### config.mk
export PLATFORM = ihp-sg13g2
export DESIGN_NAME = pipe_skid_stage
export DESIGN_NICKNAME = d
export VERILOG_FILES = /design/src/rtl/pipe_pkg.sv /design/src/rtl/dffa_vec.sv /design/src/rtl/pipe_skid_stage.sv
export SDC_FILE = /design/constraint.sdc
export NUM_CORES = 1
export LEC_CHECK = 0
export BUFFER_PORTS_ARGS = -buffer_cell sg13g2_buf_4
export CORE_UTILIZATION = 25
export DETAILED_ROUTE_END_ITERATION = 16
export PLACE_DENSITY = 0.54
export SLEW_MARGIN = 20
export SYNTH_ARGS = -nofsm -noshare
export SYNTH_HDL_FRONTEND = slang
export SYNTH_SLANG_ARGS = --single-unit
### constraint.sdc
create_clock -name clock -period 1.1 [get_ports clock]
set_input_delay 0.11 -clock clock [delete_from_list [all_inputs] [get_ports clock]]
set_output_delay 0.11 -clock clock [all_outputs]
set_load 0.01 [all_outputs]
### src/rtl/pipe_pkg.sv
// ---------------------------------------------------------------------------
// pipe_pkg
// Items shared by the elastic pipeline stage and its register sub-module:
//   PIPE_WIDTH - default datapath width of a square-root pipeline stage
//   pipe_st_e  - occupancy state of the two-entry skid stage
// ---------------------------------------------------------------------------
package pipe_pkg;

  localparam int unsigned PIPE_WIDTH = 13;

  typedef enum logic [1:0] {
    ST_EMPTY = 2'd0,
    ST_FULL  = 2'd1,
    ST_SKID  = 2'd2
  } pipe_st_e;

endpackage

### src/rtl/dffa_vec.sv
// ---------------------------------------------------------------------------
// dffa_vec
// WIDTH-bit register. It resets asynchronously to RESET_VALUE and loads d_i on
// the rising clock edge when load_i is high.
// Ports:
//   clock_i  in  1      clock
//   reset_i  in  1      asynchronous active-high reset to RESET_VALUE
//   load_i   in  1      synchronous load enable
//   d_i      in  WIDTH  next value
//   q_o      out WIDTH  register contents
// ---------------------------------------------------------------------------
module dffa_vec
  import pipe_pkg::*;
#(
  parameter int unsigned      WIDTH       = PIPE_WIDTH,
  parameter logic [WIDTH-1:0] RESET_VALUE = '0
) (
  input  logic             clock_i,
  input  logic             reset_i,
  input  logic             load_i,
  input  logic [WIDTH-1:0] d_i,
  output logic [WIDTH-1:0] q_o
);

  logic [WIDTH-1:0] data_q;

  always_ff @(posedge clock_i or posedge reset_i) begin
    if (reset_i) begin
      data_q <= RESET_VALUE;
    end else if (load_i) begin
      data_q <= d_i;
    end
  end

  assign q_o = data_q;

endmodule

### src/rtl/pipe_skid_stage.sv
// ---------------------------------------------------------------------------
// pipe_skid_stage
// Elastic valid/ready stage register with a two-entry skid buffer. The main
// register M drives out_data. The skid register K catches the one word that
// arrives during the first cycle of back-pressure. Because in_ready is decoded
// only from registered state and enable, no combinational path runs from
// out_ready to in_ready.
//
//   state    | meaning
//   ---------+-------------------------------------------------
//   ST_EMPTY | no valid word; M may hold a stale value
//   ST_FULL  | M holds the next outgoing word
//   ST_SKID  | M holds the oldest word, K the one behind it
//
// Ports:
//   clock      in  1      clock, rising edge
//   reset      in  1      asynchronous active-high reset
//   enable     in  1      0 freezes all state and blocks both handshakes
//   flush      in  1      synchronous clear to the reset state
//   in_valid   in  1      upstream word valid
//   in_ready   out 1      stage accepts a word this cycle
//   in_data    in  WIDTH  upstream word
//   out_valid  out 1      M holds a valid word
//   out_ready  in  1      downstream accepts
//   out_data   out WIDTH  contents of M
// ---------------------------------------------------------------------------
module pipe_skid_stage
  import pipe_pkg::*;
#(
  parameter int unsigned      WIDTH       = PIPE_WIDTH,
  parameter logic [WIDTH-1:0] RESET_VALUE = 13'h0001
) (
  input  logic             clock,
  input  logic             reset,
  input  logic             enable,
  input  logic             flush,
  input  logic             in_valid,
  output logic             in_ready,
  input  logic [WIDTH-1:0] in_data,
  output logic             out_valid,
  input  logic             out_ready,
  output logic [WIDTH-1:0] out_data
);

  pipe_st_e         st_q, st_d;
  logic             m_load, k_load;
  logic [WIDTH-1:0] m_d, k_d;
  logic [WIDTH-1:0] m_q, k_q;
  logic             accept, drain;

  // state register
  always_ff @(posedge clock or posedge reset) begin
    if (reset) begin
      st_q <= ST_EMPTY;
    end else begin
      st_q <= st_d;
    end
  end

  // output decode: registered state gated by enable only
  always_comb begin
    in_ready  = enable & (st_q != ST_SKID);
    out_valid = enable & (st_q != ST_EMPTY);
  end

  assign accept = in_valid & in_ready;
  assign drain  = out_valid & out_ready;

  // next-state and register load control
  always_comb begin
    st_d   = st_q;
    m_load = 1'b0;
    k_load = 1'b0;
    m_d    = in_data;
    k_d    = in_data;
    if (flush) begin
      // flush wins over enable and discards any concurrent handshake
      st_d   = ST_EMPTY;
      m_load = 1'b1;
      k_load = 1'b1;
      m_d    = RESET_VALUE;
      k_d    = RESET_VALUE;
    end else if (enable) begin
      unique case (st_q)
        ST_EMPTY: begin
          if (accept) begin
            st_d   = ST_FULL;
            m_load = 1'b1;
          end
        end
        ST_FULL: begin
          if (accept && drain) begin
            m_load = 1'b1;
          end else if (accept) begin
            st_d   = ST_SKID;
            k_load = 1'b1;
          end else if (drain) begin
            // M is left stale on purpose; out_valid already marks it empty
            st_d = ST_EMPTY;
          end
        end
        ST_SKID: begin
          if (drain) begin
            st_d   = ST_FULL;
            m_load = 1'b1;
            m_d    = k_q;
          end
        end
        default: st_d = ST_EMPTY;
      endcase
    end
  end

  dffa_vec #(
    .WIDTH       (WIDTH),
    .RESET_VALUE (RESET_VALUE)
  ) u_main_reg (
    .clock_i (clock),
    .reset_i (reset),
    .load_i  (m_load),
    .d_i     (m_d),
    .q_o     (m_q)
  );

  dffa_vec #(
    .WIDTH       (WIDTH),
    .RESET_VALUE (RESET_VALUE)
  ) u_skid_reg (
    .clock_i (clock),
    .reset_i (reset),
    .load_i  (k_load),
    .d_i     (k_d),
    .q_o     (k_q)
  );

  assign out_data = m_q;

endmodule

* Yosys cells after proc, flatten, opt, wreduce, memory -nomap -nowiden *
Index checks and enable logic that the tools add are counted.

storage, ports and cells
  flip-flop bits (word level) = 28
  output and inout port bits = 15

operators by class
  equal/unequal tests = 7
  multiplexer cells = 23
  bitwise operators = 4
  reductions and logical operators = 5

operators by type and width
  cell                                            count
  2-to-1 mux 13 bit                               5
  2-to-1 mux 2 bit                                7
  2-to-1 mux 1 bit                                9
  != test 3 bit (second input constant)           3
  case mux 2 bit (3 select lines)                 1
  AND reduction 5 bit                             1
  AND 1 bit                                       4
  != test 4 bit (second input constant)           1
  nonzero test 2 bit                              2
  case mux 1 bit (3 select lines)                 1
  == test 2 x 1 -> 1 bit (second input constant)  1
  == test 2 bit (second input constant)           1
  zero test 2 bit                                 1
  != test 2 bit (second input constant)           1
  logical AND 1 bit                               1

* Logic depth before layout (Yosys ltp) *
Gate-level depths: netlist (run 1).

  word-level depth = 9
  mapped depth = 6

* Hierarchy *
A second synthesis (run 1) with hierarchy kept.

second synthesis, totals
  cell total of the unflattened synthesis = 147
  area total of the unflattened synthesis = 2,783.3 um^2

modules (own cells, without submodules)
  module           instances  cells an instance  area each (um^2)
  dffa_vec         2          30                 934.4
  pipe_skid_stage  1          87                 914.4

* Least setup slack after synthesis (run 1) *
OpenSTA, ideal clock, no wires.

  path type = register to register
  start point = reg st_q[1]
  end point = reg u_main_reg.data_q[0] (netlist: u_main_reg.q_o[0])
  arrival = 0.931 ns
  path slack = 0.030 ns
  cell stages (with the launch flop) = 6
  path buffers = 1
  period minus slack after synthesis = 1.070 ns
  cell sequence = dfrbpq_1 > nor2b_1 > nor2b_2 > buf_4 > mux2_1 > a221oi_1

between the ends
  cells in the longest elaborated chain, start to end = 8
  elaborated cells between the ends (all ways) = 20
  those cells by class = 3 x eq/ne; 10 x mux; 4 x bitwise; 3 x reduce/logical

ends and longest elaborated chain
  what                                                 RTL line                                      source
  start, declared                                      pipe_skid_stage.sv:45                         pipe_st_e st_q, st_d;
  start signal, assigned                               pipe_skid_stage.sv:56                         st_q <= st_d;
  != test 2 bit or nonzero test 2 bit (tied branches)  pipe_skid_stage.sv:62, pipe_skid_stage.sv:63
  AND 1 bit, on equally long branches                  pipe_skid_stage.sv:62, pipe_skid_stage.sv:63
  AND 1 bit, on equally long branches                  pipe_skid_stage.sv:66, pipe_skid_stage.sv:67
  logical AND 1 bit                                    pipe_skid_stage.sv:92                         if (accept && drain) begin
  2-to-1 mux 1 bit                                     pipe_skid_stage.sv:92
  case mux 1 bit (3 select lines)                      pipe_skid_stage.sv:84                         unique case (st_q)
  2-to-1 mux 1 bit                                     pipe_skid_stage.sv:83                         end else if (enable) begin
  2-to-1 mux 1 bit                                     pipe_skid_stage.sv:76                         if (flush) begin
  end signal, assigned                                 dffa_vec.sv:31                                data_q <= d_i;
  end, declared                                        dffa_vec.sv:25                                logic [WIDTH-1:0] data_q;

Parallel ways exist; a longest one is shown, timed or not.
A chain may end at the register's enable or synchronous reset.

* Final worst setup path (run 1) *
  start point = reg st_q[1]
  end point = reg u_main_reg.data_q[11] (netlist: u_main_reg.q_o[11])

Same word-level chain as after synthesis.

==> results of run 1 <==
## cells in the mapped netlist
master,count,area share
buf_1,4,0.011
nor4_2,1,0.0084
buf_2,3,0.010
a21oi_1,2,0.0070
a21o_2,1,0.0056
a221oi_1,13,0.073
nand2b_1,2,0.0070
o21ai_1,17,0.059
nand2_1,16,0.045
xor2_1,1,0.0056
dfrbpq_1,28,0.53
mux2_1,13,0.091
nor2b_1,2,0.0070
buf_8,2,0.018
nor2b_2,1,0.0049
nand2b_2,1,0.0056
buf_4,1,0.0056
nor3_1,1,0.0035
nor2_1,15,0.042
inv_1,28,0.059
or2_1,1,0.0035
## metal layers
layer | vias to the layer above | share of wire | GRT usage
Metal1 | 647 | - | -
Metal2 | 525 | 0.56 | 0.0940
Metal3 | 9 | 0.44 | 0.0614
Metal4 | 0 | 0.0049 | 0
Metal5 | - | 0 | 0
## where the power goes
part	switching [mW]	internal [mW]
sequential	0.0159	1.43
combinational	0.113	0.130
clock	0.224	0.169
## cell families after synthesis
family,Yosys count,synth area share
mux,13,0.0908
xor+xnor,1,0.00559
compound gates,33,0.145
simple gates,40,0.126
flops,28,0.528
buf+inv,38,0.104
## timing repair
| action | CTS | global route |
|---|---|---|
| setup endpoints to repair | 8 | 26 |
| pin swaps | 0 | 12 |
| gates resized for setup | 3 | 16 |
| setup buffers | 2 | 7 |
## area by class of cell
type,count,area share
clock buffers,5,0.0216
inverters,28,0.0454
multi-input cells,87,0.294
flip-flops and latches,28,0.409
repair buffers,64,0.230
## registers in the layout (all words and copies together), names as in the netlist
name / cells
u_main_reg.q_o: 13
u_skid_reg.q_o: 13
st_q: 2
## cells in the final DEF (no fill, tap or decap), types with 7 or more instances in the layout
master,synthesis,routed
inv_1,28,28
buf_1,4,19
a221oi_1,13,13
nand2_1,16,9
nand2_2,0,7
nor2_1,15,14
buf_4,1,41
dfrbpq_1,28,27
mux2_1,13,13
buf_2,3,7
o21ai_1,17,17
## through the flow
stage	instances	setup WS, ns	power [mW]	setup TNS, ns	util
CTS	205	0.0108	2.09	0	0.325
global route	212	-0.0771	2.16	-1.05	0.337
global placement	198	-0.0293	1.70	-0.134	0.315
finish	212	-0.00465	2.08	-0.00591	0.337
floorplan	153	0.0300	1.57	0	-
detailed placement	198	-0.0518	1.70	-0.257	0.315
## final timing paths
| path | end | cells after the start |
|---|---|---|
| max | u_main_reg.q_o[11]$_DFFE_PP0P_ | 7 |
| min | u_main_reg.q_o[2]$_DFFE_PP0P_ | 2 |
| max reg2reg | u_main_reg.q_o[11]$_DFFE_PP0P_ | 7 |
| min reg2reg | u_skid_reg.q_o[2]$_DFFE_PP0P_ | 2 |
| max in group asynchronous | u_main_reg.q_o[11]$_DFFE_PP0P_ | 3 |
| min in group asynchronous | u_skid_reg.q_o[12]$_DFFE_PP0P_ | 2 |
==> qor.yml, run 1 <==
cts:
  hold_buffers: 0
  cts.path.max_buffers: 2
  numCtsBuffers: 5
  cts_tree: "done"
  worstSkewPairLatency_ns: 0.20
  clk_pin_slew_ns: 0.05
  clock_sinks: 28
  ctsHtreeMaxLevel: 2
  root_buffer: "buf_4"
route:
  first_pass_iters: 4
  wl_per_cell_um: 24.1
  drt-metal2-wl_mm: 2.85
  dr_wl_metal4_um: 25
  drc_errors: 0
  vias_per_cell: 5.57
  metal3WireLength_mm: 2.24
  num_vias: 1181
  drt_first_iter_violations: 64
  wl_mm: 5.12
  detail-route-antenna-nets: 0
sta:
  final_max_slew_viol_count: 0
  slew_headroom: 0.907
  rsz0062_at_grt: "true"
  hold_ws_ns: 0.0552
  worst_slack_ns: -0.00465
  max_freq_mhz: 905
  period_share: 1.00
  hold_viol: 0
  tightest_slew_ns: 0.234
  fin_worst_skew_ns: 0.00285
  drv_fanout: 0
  period_needed_ns: 1.10
  setup_viol: 2
worst_setup_path:
  crit_family: "buffers and inverters"
  startpoint: "st_q[1]$_DFFE_PP0P_"
  r2r_slack_ns: -0.005
  worstPathMaxFanout: 8
  critPathSlowestCell: "dfrbpq_2"
  endpoint_kind: "flop"
  path_buf_inv: 3
  required_ns: 1.18
  worstPathCellList: "buf_8, nand2b_2, a21o_2, o21ai_1, buf_2, buf_1, a221oi_1"
  start_kind: "flop"
  critPathMaxStageDelay_ns: 0.21
  arrival_ns: 1.18
  worstSetupPathType: "flop to flop"
  rr_startpoint: "st_q[1]$_DFFE_PP0P_"
final_layout:
  antenna_cells: 0
  multi_input_area_um2: 987
  fin_area_um2: 3360
  drive_above_1_share: 0.302
  regArea_um2: 1370
  fillCellCount: 664
  num-nets-final: 233
  syn_to_final_growth_pct: 29.3
power:
  leakagePower_nw: 430
  pwr_density_cell_nw_per_um2: 620
  vdd_drop_max_v: 0.00320
synthesis:
  ys_ff_latch: 28
  yosysWarningCount: 1
  syn_area_um2: 2600
  syn_inst: 153
  ys_types: 21
  synth_seq_area_share: 0.528
  syn_nets: 172
  avgSynthCellArea_um2: 17.0
die:
  rows: 26
  ios: 34
  fp.dieW_um: 137
  coreArea_um2: 9950
  die_y_um: 137
  initial_core_util: 0.261
  die_area_um2: 18700
  taps: 0
placed_design:
  place_hpwl_mm: 3.88
  post_dp_cell_area_um2: 3140
  routabilityCongestion: 0.463
  io_buffer_count: 33
hold_path:
  min_path_type: "primary input to flop"
  worstHoldStart: "flush"
status:
  status: "finished, violations left"
  violations: "negative setup slack"
grt:
  grt_pass1_vias: 1300
  grt_overflow: 0
  antenna_found_initial: 0
  grt_pass1_wl_mm: 7.98
  grt_usage: 0.0379
  grt_max_degree: 9
job:
  drv_cap: 0
Power figures use the tool's default switching activity.
==> inputs of run 2 (changes only) <==
- ABC_AREA: default -> 1
- BUFFER_PORTS_ARGS: -buffer_cell sg13g2_buf_4 -> default
- DONT_BUFFER_PORTS: default -> 1
- PLACE_DENSITY: 0.54 -> 0.5
- clock period: 1.1 -> 0.9 ns (I/O delays scaled with it)
==> run 2 against run 1 <==
  * The run still ends with negative setup slack unresolved
  * Area after synthesis increased by 2.9%
  * Critical path depth increased by 1
  * Count of clock-buffer cells in the layout increased by 3
  * Highest routed layer unchanged
  * Non-clock buffer count decreased by 20
==> qor.yml, run 2 <==
status:
  status: "finished, violations left"
  violations: "negative setup slack"
placed_design:
  place_ws_ns: -0.0741
  place_hpwl_mm: 4.17
  routabilityCongestion: 0.456
  io_buffer_count: 0
power:
  leakagePower_nw: 439
  combPwrFrac: 0.093
  switching_share: 0.175
  pwr_density_cell_nw_per_um2: 800
  p_switching_mw: 0.450
  p_int_mw: 2.12
  clock_power_share: 0.202
  seq_power_share: 0.705
  vdd_drop_max_v: 0.0125
sta:
  rsz0062_at_grt: "true"
  tns_ns: -2.45
  slew_headroom: 0.926
  worst_slack_ns: -0.118
  period_needed_ns: 1.02
  period_share: 1.13
  max_freq_mhz: 982
  setup_viol: 29
  hold_viol: 0
  final_max_slew_viol_count: 0
  drv_fanout: 0
  fin_worst_skew_ns: 0.00210
  tightest_slew_ns: 0.186
final_layout:
  num-nets-final: 248
  drive_above_1_share: 0.204
  final_common_cell: "nand2_1"
  regArea_um2: 1380
  multi_input_area_um2: 1100
  antenna_cells: 0
  fillCellCount: 706
  syn_to_final_growth_pct: 20.2
  final_cell_mix: "nand2_1 (50), o21ai_1 (26), buf_1 (26), dfrbpq_1 (26)"
cts:
  numCtsBuffers: 5
  worstSkewPairLatency_ns: 0.20
  clock_sinks: 28
  ctsHtreeMaxLevel: 2
  cts.path.max_buffers: 2
  clk_pin_slew_ns: 0.05
  cts_tree: "done"
  root_buffer: "buf_4"
die:
  rows: 26
  fp.dieW_um: 138
  coreArea_um2: 10100
  die_y_um: 138
  initial_core_util: 0.265
  ios: 34
  die_area_um2: 19200
  taps: 0
synthesis:
  syn_inst: 187
  synth_top_area_frac: 0.513
  synthTopCellsByCount: "nand2_1 (57), dfrbpq_1 (28), o21ai_1 (26)"
  syn_nets: 206
  yosysMostFrequentCell: "nand2_1"
  synth_area_leaders: "dfrbpq_1 (51%), nand2_1 (15%), o21ai_1 (8.8%)"
  syn_area_um2: 2670
  synth_seq_area_share: 0.513
  ys_ff_latch: 28
  ys_types: 16
  synth_top_cell_by_area: "dfrbpq_1"
  yosysWarningCount: 1
  synth_top_flop_cell: "dfrbpq_1"
  avgSynthCellArea_um2: 14.3
job:
  drv_cap: 0
worst_setup_path:
  worst-path-stages: 8
  crit_family: "simple AND/OR/NAND/NOR gates"
  worstPathMaxFanout: 7
  start_kind: "flop"
  reg2regPathDepth: 8
  worstSetupPathType: "flop to flop"
  rr_startpoint: "st_q[0]$_DFFE_PP0P_"
  r2r_slack_ns: -0.12
  reg2reg_to: "u_main_reg.q_o[2]$_DFFE_PP0P_"
  required_ns: 0.99
  arrival_ns: 1.11
  worstPathCellList: "buf_1, nor2_2, nor3_2, nand2_2, nand2_2, buf_2, nand2_1, nand2_1"
  critPathMaxStageDelay_ns: 0.22
  critPathSlowestCell: "dfrbpq_2"
  endpoint_kind: "flop"
  path_buf_inv: 2
route:
  num_vias: 1304
  vias_per_cell: 5.67
  detail-route-antenna-nets: 0
  wl_mm: 5.46
  drt_first_iter_violations: 75
  wl_per_cell_um: 23.7
  first_pass_iters: 4
  drc_errors: 0
grt:
  grt_overflow: 0
  grt_pass1_vias: 1360
  grt_pass1_wl_mm: 8.47
  grt_max_degree: 16
  antenna_found_initial: 0
  grt_usage: 0.0397
hold_path:
  min_path_type: "primary input to flop"
  min_to: "u_main_reg.q_o[3]$_DFFE_PP0P_"
  holdPathStages: 3
  worstHoldStart: "flush"
-- run 2: stage by stage --
step	total power, mW	cells	cell area, um2	hold WS, ns	util
floorplan	1.96	187	2680	0.171	-
global placement	2.04	213	2920	0.179	0.289
detailed placement	2.04	213	2920	0.187	0.289
CTS	2.58	229	3150	0.0114	0.312
global route	2.68	230	3210	0.00517	0.318
finish	2.57	230	3210	0.00979	0.318
-- run 2: how the worst max path moves through the flow --
stage,start,end,slack [ns]
after floorplan,st_q[0]$_DFFE_PP0P_,u_main_reg.q_o[0]$_DFFE_PP1P_,0.0001
after global routing,st_q[0]$_DFFE_PP0P_,u_main_reg.q_o[4]$_DFFE_PP0P_,-0.18
after detailed placement,st_q[0]$_DFFE_PP0P_,u_main_reg.q_o[3]$_DFFE_PP0P_,-0.07
after CTS,st_q[0]$_DFFE_PP0P_,u_main_reg.q_o[1]$_DFFE_PP0P_,-0.08
after global placement,st_q[0]$_DFFE_PP0P_,u_main_reg.q_o[4]$_DFFE_PP0P_,-0.06
final,st_q[0]$_DFFE_PP0P_,u_main_reg.q_o[2]$_DFFE_PP0P_,-0.12
-- run 2: cell families after synthesis --
family	synth area share
AND/OR/NAND/NOR	0.305
buffers and inverters	0.0896
flip-flops	0.513
AO/OA/AOI/OAI	0.0916
-- run 2: what timing repair did --
item	in CTS	in global routing
setup buffers	7	4
pin swaps	6	10
hold buffers	1	0
resized for setup	12	10
endpoints found under the setup margin	28	30
hold endpoints to repair	1	0
-- run 2: tightest hold or removal path, delay by kind of cell --
| family | cells | cell delay [ns] |
|---|---|---|
| and+or+nand+nor | 3 | 0.10 |
-- run 2: area by class of cell --
type / instances / share of cell area
clock buffer: 8 / 0.0294
inverter: 21 / 0.0379
multi-input combinational: 129 / 0.344
sequential: 28 / 0.428
timing repair buffer: 44 / 0.161
-- run 2: per-layer routing --
| layer | track usage | wire length [um] | vias up |
|---|---|---|---|
| Metal5 | 0 | 0 | - |
| Metal4 | 0 | 41 | 0 |
| Metal3 | 0.0588 | 2300 | 10 |
| Metal2 | 0.106 | 3120 | 589 |
| Metal1 | - | - | 705 |
-- run 2: power by group through the flow --
| stage | logic, mW | registers (mW) | clock network, mW |
|---|---|---|---|
| 2_1_floorplan | 0.138 | 1.82 | 0 |
| 3_3_place_gp | 0.205 | 1.84 | 0 |
| 3_5_place_dp | 0.205 | 1.84 | 0 |
| 4_1_cts | 0.229 | 1.81 | 0.541 |
| 5_1_grt | 0.269 | 1.82 | 0.592 |
| 6_report | 0.239 | 1.81 | 0.520 |
==> inputs of run 3 (changes only) <==
- RECOVER_POWER: default -> 50
- SYNTH_HIERARCHICAL: default -> 1
==> run 3 against run 2 <==
  * The flow still finishes with violations (negative setup slack)
  * Cell area up 15%
  * Core utilization increased by 0.25 points
  * Non-clock buffer count decreased by 1
  * Global-route usage is essentially flat
  * Clock skew increased by 0.0028 ns
  * Routed wire length is 7.6% higher
  * Critical endpoint is now u_main_reg/q_o[7]$_DFFE_PP0P_
  * Largest cell class unchanged
==> qor.yml, run 3 <==
status:
  status: "finished, violations left"
  violations: "negative setup slack"
die:
  fp.dieW_um: 144
  coreArea_um2: 11500
  die_y_um: 144
  ios: 34
  rows: 28
  die_area_um2: 20700
  initial_core_util: 0.259
  taps: 0
worst_setup_path:
  critPathSlowestCell: "dfrbpq_2"
  worstPathCellList: "inv_1, nand4_1, nor2_2, inv_2, nand4_1, buf_4, inv_8, buf_16, nand2_2, nand2_1"
  endpoint_kind: "flop"
  critPathMostFrequentCell: "nand4_1"
  r2r_slack_ns: -0.13
  worstSetupPathType: "flop to flop"
  required_ns: 0.99
  critPathMaxStageDelay_ns: 0.21
  worstPathMaxFanout: 8
  start_kind: "flop"
  arrival_ns: 1.12
sta:
  slew_headroom: 0.909
  drv_fanout: 0
  setup_viol: 28
  tightest_slew_ns: 0.227
  period_share: 1.14
  period_needed_ns: 1.03
  hold_ws_ns: 0.00988
  final_max_slew_viol_count: 0
  hold_viol: 0
  rsz0062_at_grt: "true"
  tns_ns: -2.97
  fin_worst_skew_ns: 0.00492
  max_freq_mhz: 975
  worst_slack_ns: -0.125
power:
  leakagePower_nw: 509
  vdd_drop_max_v: 0.00473
  pwr_density_cell_nw_per_um2: 741
  finalPower_mw: 2.73
hold_path:
  min_path_type: "primary input to flop"
cts:
  worstSkewPairLatency_ns: 0.20
  clock_sinks: 28
  clk_pin_slew_ns: 0.05
  cts.path.max_buffers: 2
  numCtsBuffers: 5
  cts_tree: "done"
  root_buffer: "buf_4"
  hold_buffers: 0
  ctsHtreeMaxLevel: 2
final_layout:
  multi_input_area_um2: 1360
  drive_above_1_share: 0.395
  num-nets-final: 267
  final_cell_mix: "nand2_2 (56), nand2_1 (31), dfrbpq_1 (26)"
  fillCellCount: 773
  regArea_um2: 1380
  final_common_cell: "nand2_2"
  final_core_util: 0.321
  fin_area_um2: 3680
  antenna_cells: 0
  instances_no_fill: 248
  syn_to_final_growth_pct: 23.9
synthesis:
  synth_top_area_frac: 0.462
  ys_types: 20
  synth_seq_area_share: 0.462
  yosysWarningCount: 5
  synthTopCellsByCount: "nand2_1 (62), dfrbpq_1 (28), inv_1 (25), nand2_2 (25)"
  yosysMostFrequentCell: "nand2_1"
  syn_inst: 208
  syn_nets: 227
  synth_top_flop_cell: "dfrbpq_1"
  synth_top_cell_by_area: "dfrbpq_1"
  avgSynthCellArea_um2: 14.3
  syn_area_um2: 2970
  synth_area_leaders: "dfrbpq_1 (46%), nand2_1 (15%), nand2_2 (9.2%)"
  ys_ff_latch: 28
grt:
  grt_max_degree: 14
  grt_usage: 0.0393
  antenna_found_initial: 0
  grt_pass1_vias: 1413
  grt_pass1_wl_mm: 9.12
  grt_overflow: 0
placed_design:
  routabilityCongestion: 0.455
  place_inst: 235
  place_hpwl_mm: 4.48
  io_buffer_count: 0
  place_ws_ns: -0.166
  post_dp_cell_area_um2: 3260
route:
  drc_errors: 0
  detail-route-antenna-nets: 0
  num_vias: 1357
  vias_per_cell: 5.47
  first_pass_iters: 4
  wl_mm: 5.87
  drt_first_iter_violations: 68
  wl_per_cell_um: 23.7
job:
  drv_cap: 0
[run 3: changes by cell type after synthesis, moves of 5 or more]
cell	before	now
o21ai_1	26	13
a21oi_1	1	13
nand3_1	19	4
nand2_2	4	25
inv_1	20	25
nand2_1	57	62
[run 3: routing by layer]
layer / global-route usage / up-vias / wire length (um)
Metal5: 0 / - / 0
Metal4: 0 / 0 / 59
Metal3: 0.0607 / 19 / 2560
Metal2: 0.102 / 599 / 3250
Metal1: - / 739 / -
[run 3: path summary, 6_finish.rpt]
path                                               start                             to  cells past startpoint
max reg2reg                          st_q[1]$_DFFE_PP0P_  u_main_reg/q_o[7]$_DFFE_PP0P_                     10
min in group asynchronous                          reset            st_q[0]$_DFFE_PP0P_                      1
max                                  st_q[1]$_DFFE_PP0P_  u_main_reg/q_o[7]$_DFFE_PP0P_                     10
max in group asynchronous                          reset  u_skid_reg/q_o[1]$_DFFE_PP0P_                      2
min                                                flush  u_skid_reg/q_o[2]$_DFFE_PP0P_                      3
min reg2reg                u_main_reg/q_o[0]$_DFFE_PP1P_  u_main_reg/q_o[0]$_DFFE_PP1P_                      2
[run 3: worst max-delay path: cells and delay by family (launching register included)]
family	cells	cell delay, ns
AND/OR/NAND/NOR	5	0.37
flip-flops	1	0.21
buffers and inverters	5	0.33
[run 3: what timing repair did]
item	CTS	global route
resized for setup	26	16
endpoints found under the setup margin	28	28
pin swaps	15	22
setup buffers	7	2
[run 3: cell families after synthesis]
family / after synthesis / share of synthesized area
AOI/OAI and AO/OA: 27 / 0.0842
DFF: 28 / 0.462
buffers and inverters: 38 / 0.128
and+or+nand+nor: 115 / 0.327
[run 3: cell type report]
type / count / share of cell area
clock buffer: 7 / 0.0237
sequential: 28 / 0.374
inverter: 28 / 0.0503
timing repair buffer: 43 / 0.184
multi-input combinational: 142 / 0.368
[run 3: where the power goes]
| group | internal [mW] | total (mW) | switching (mW) |
|---|---|---|---|
| sequential | 1.80 | 1.85 | 0.0587 |
| clock | 0.231 | 0.523 | 0.291 |
| combinational | 0.173 | 0.352 | 0.180 |
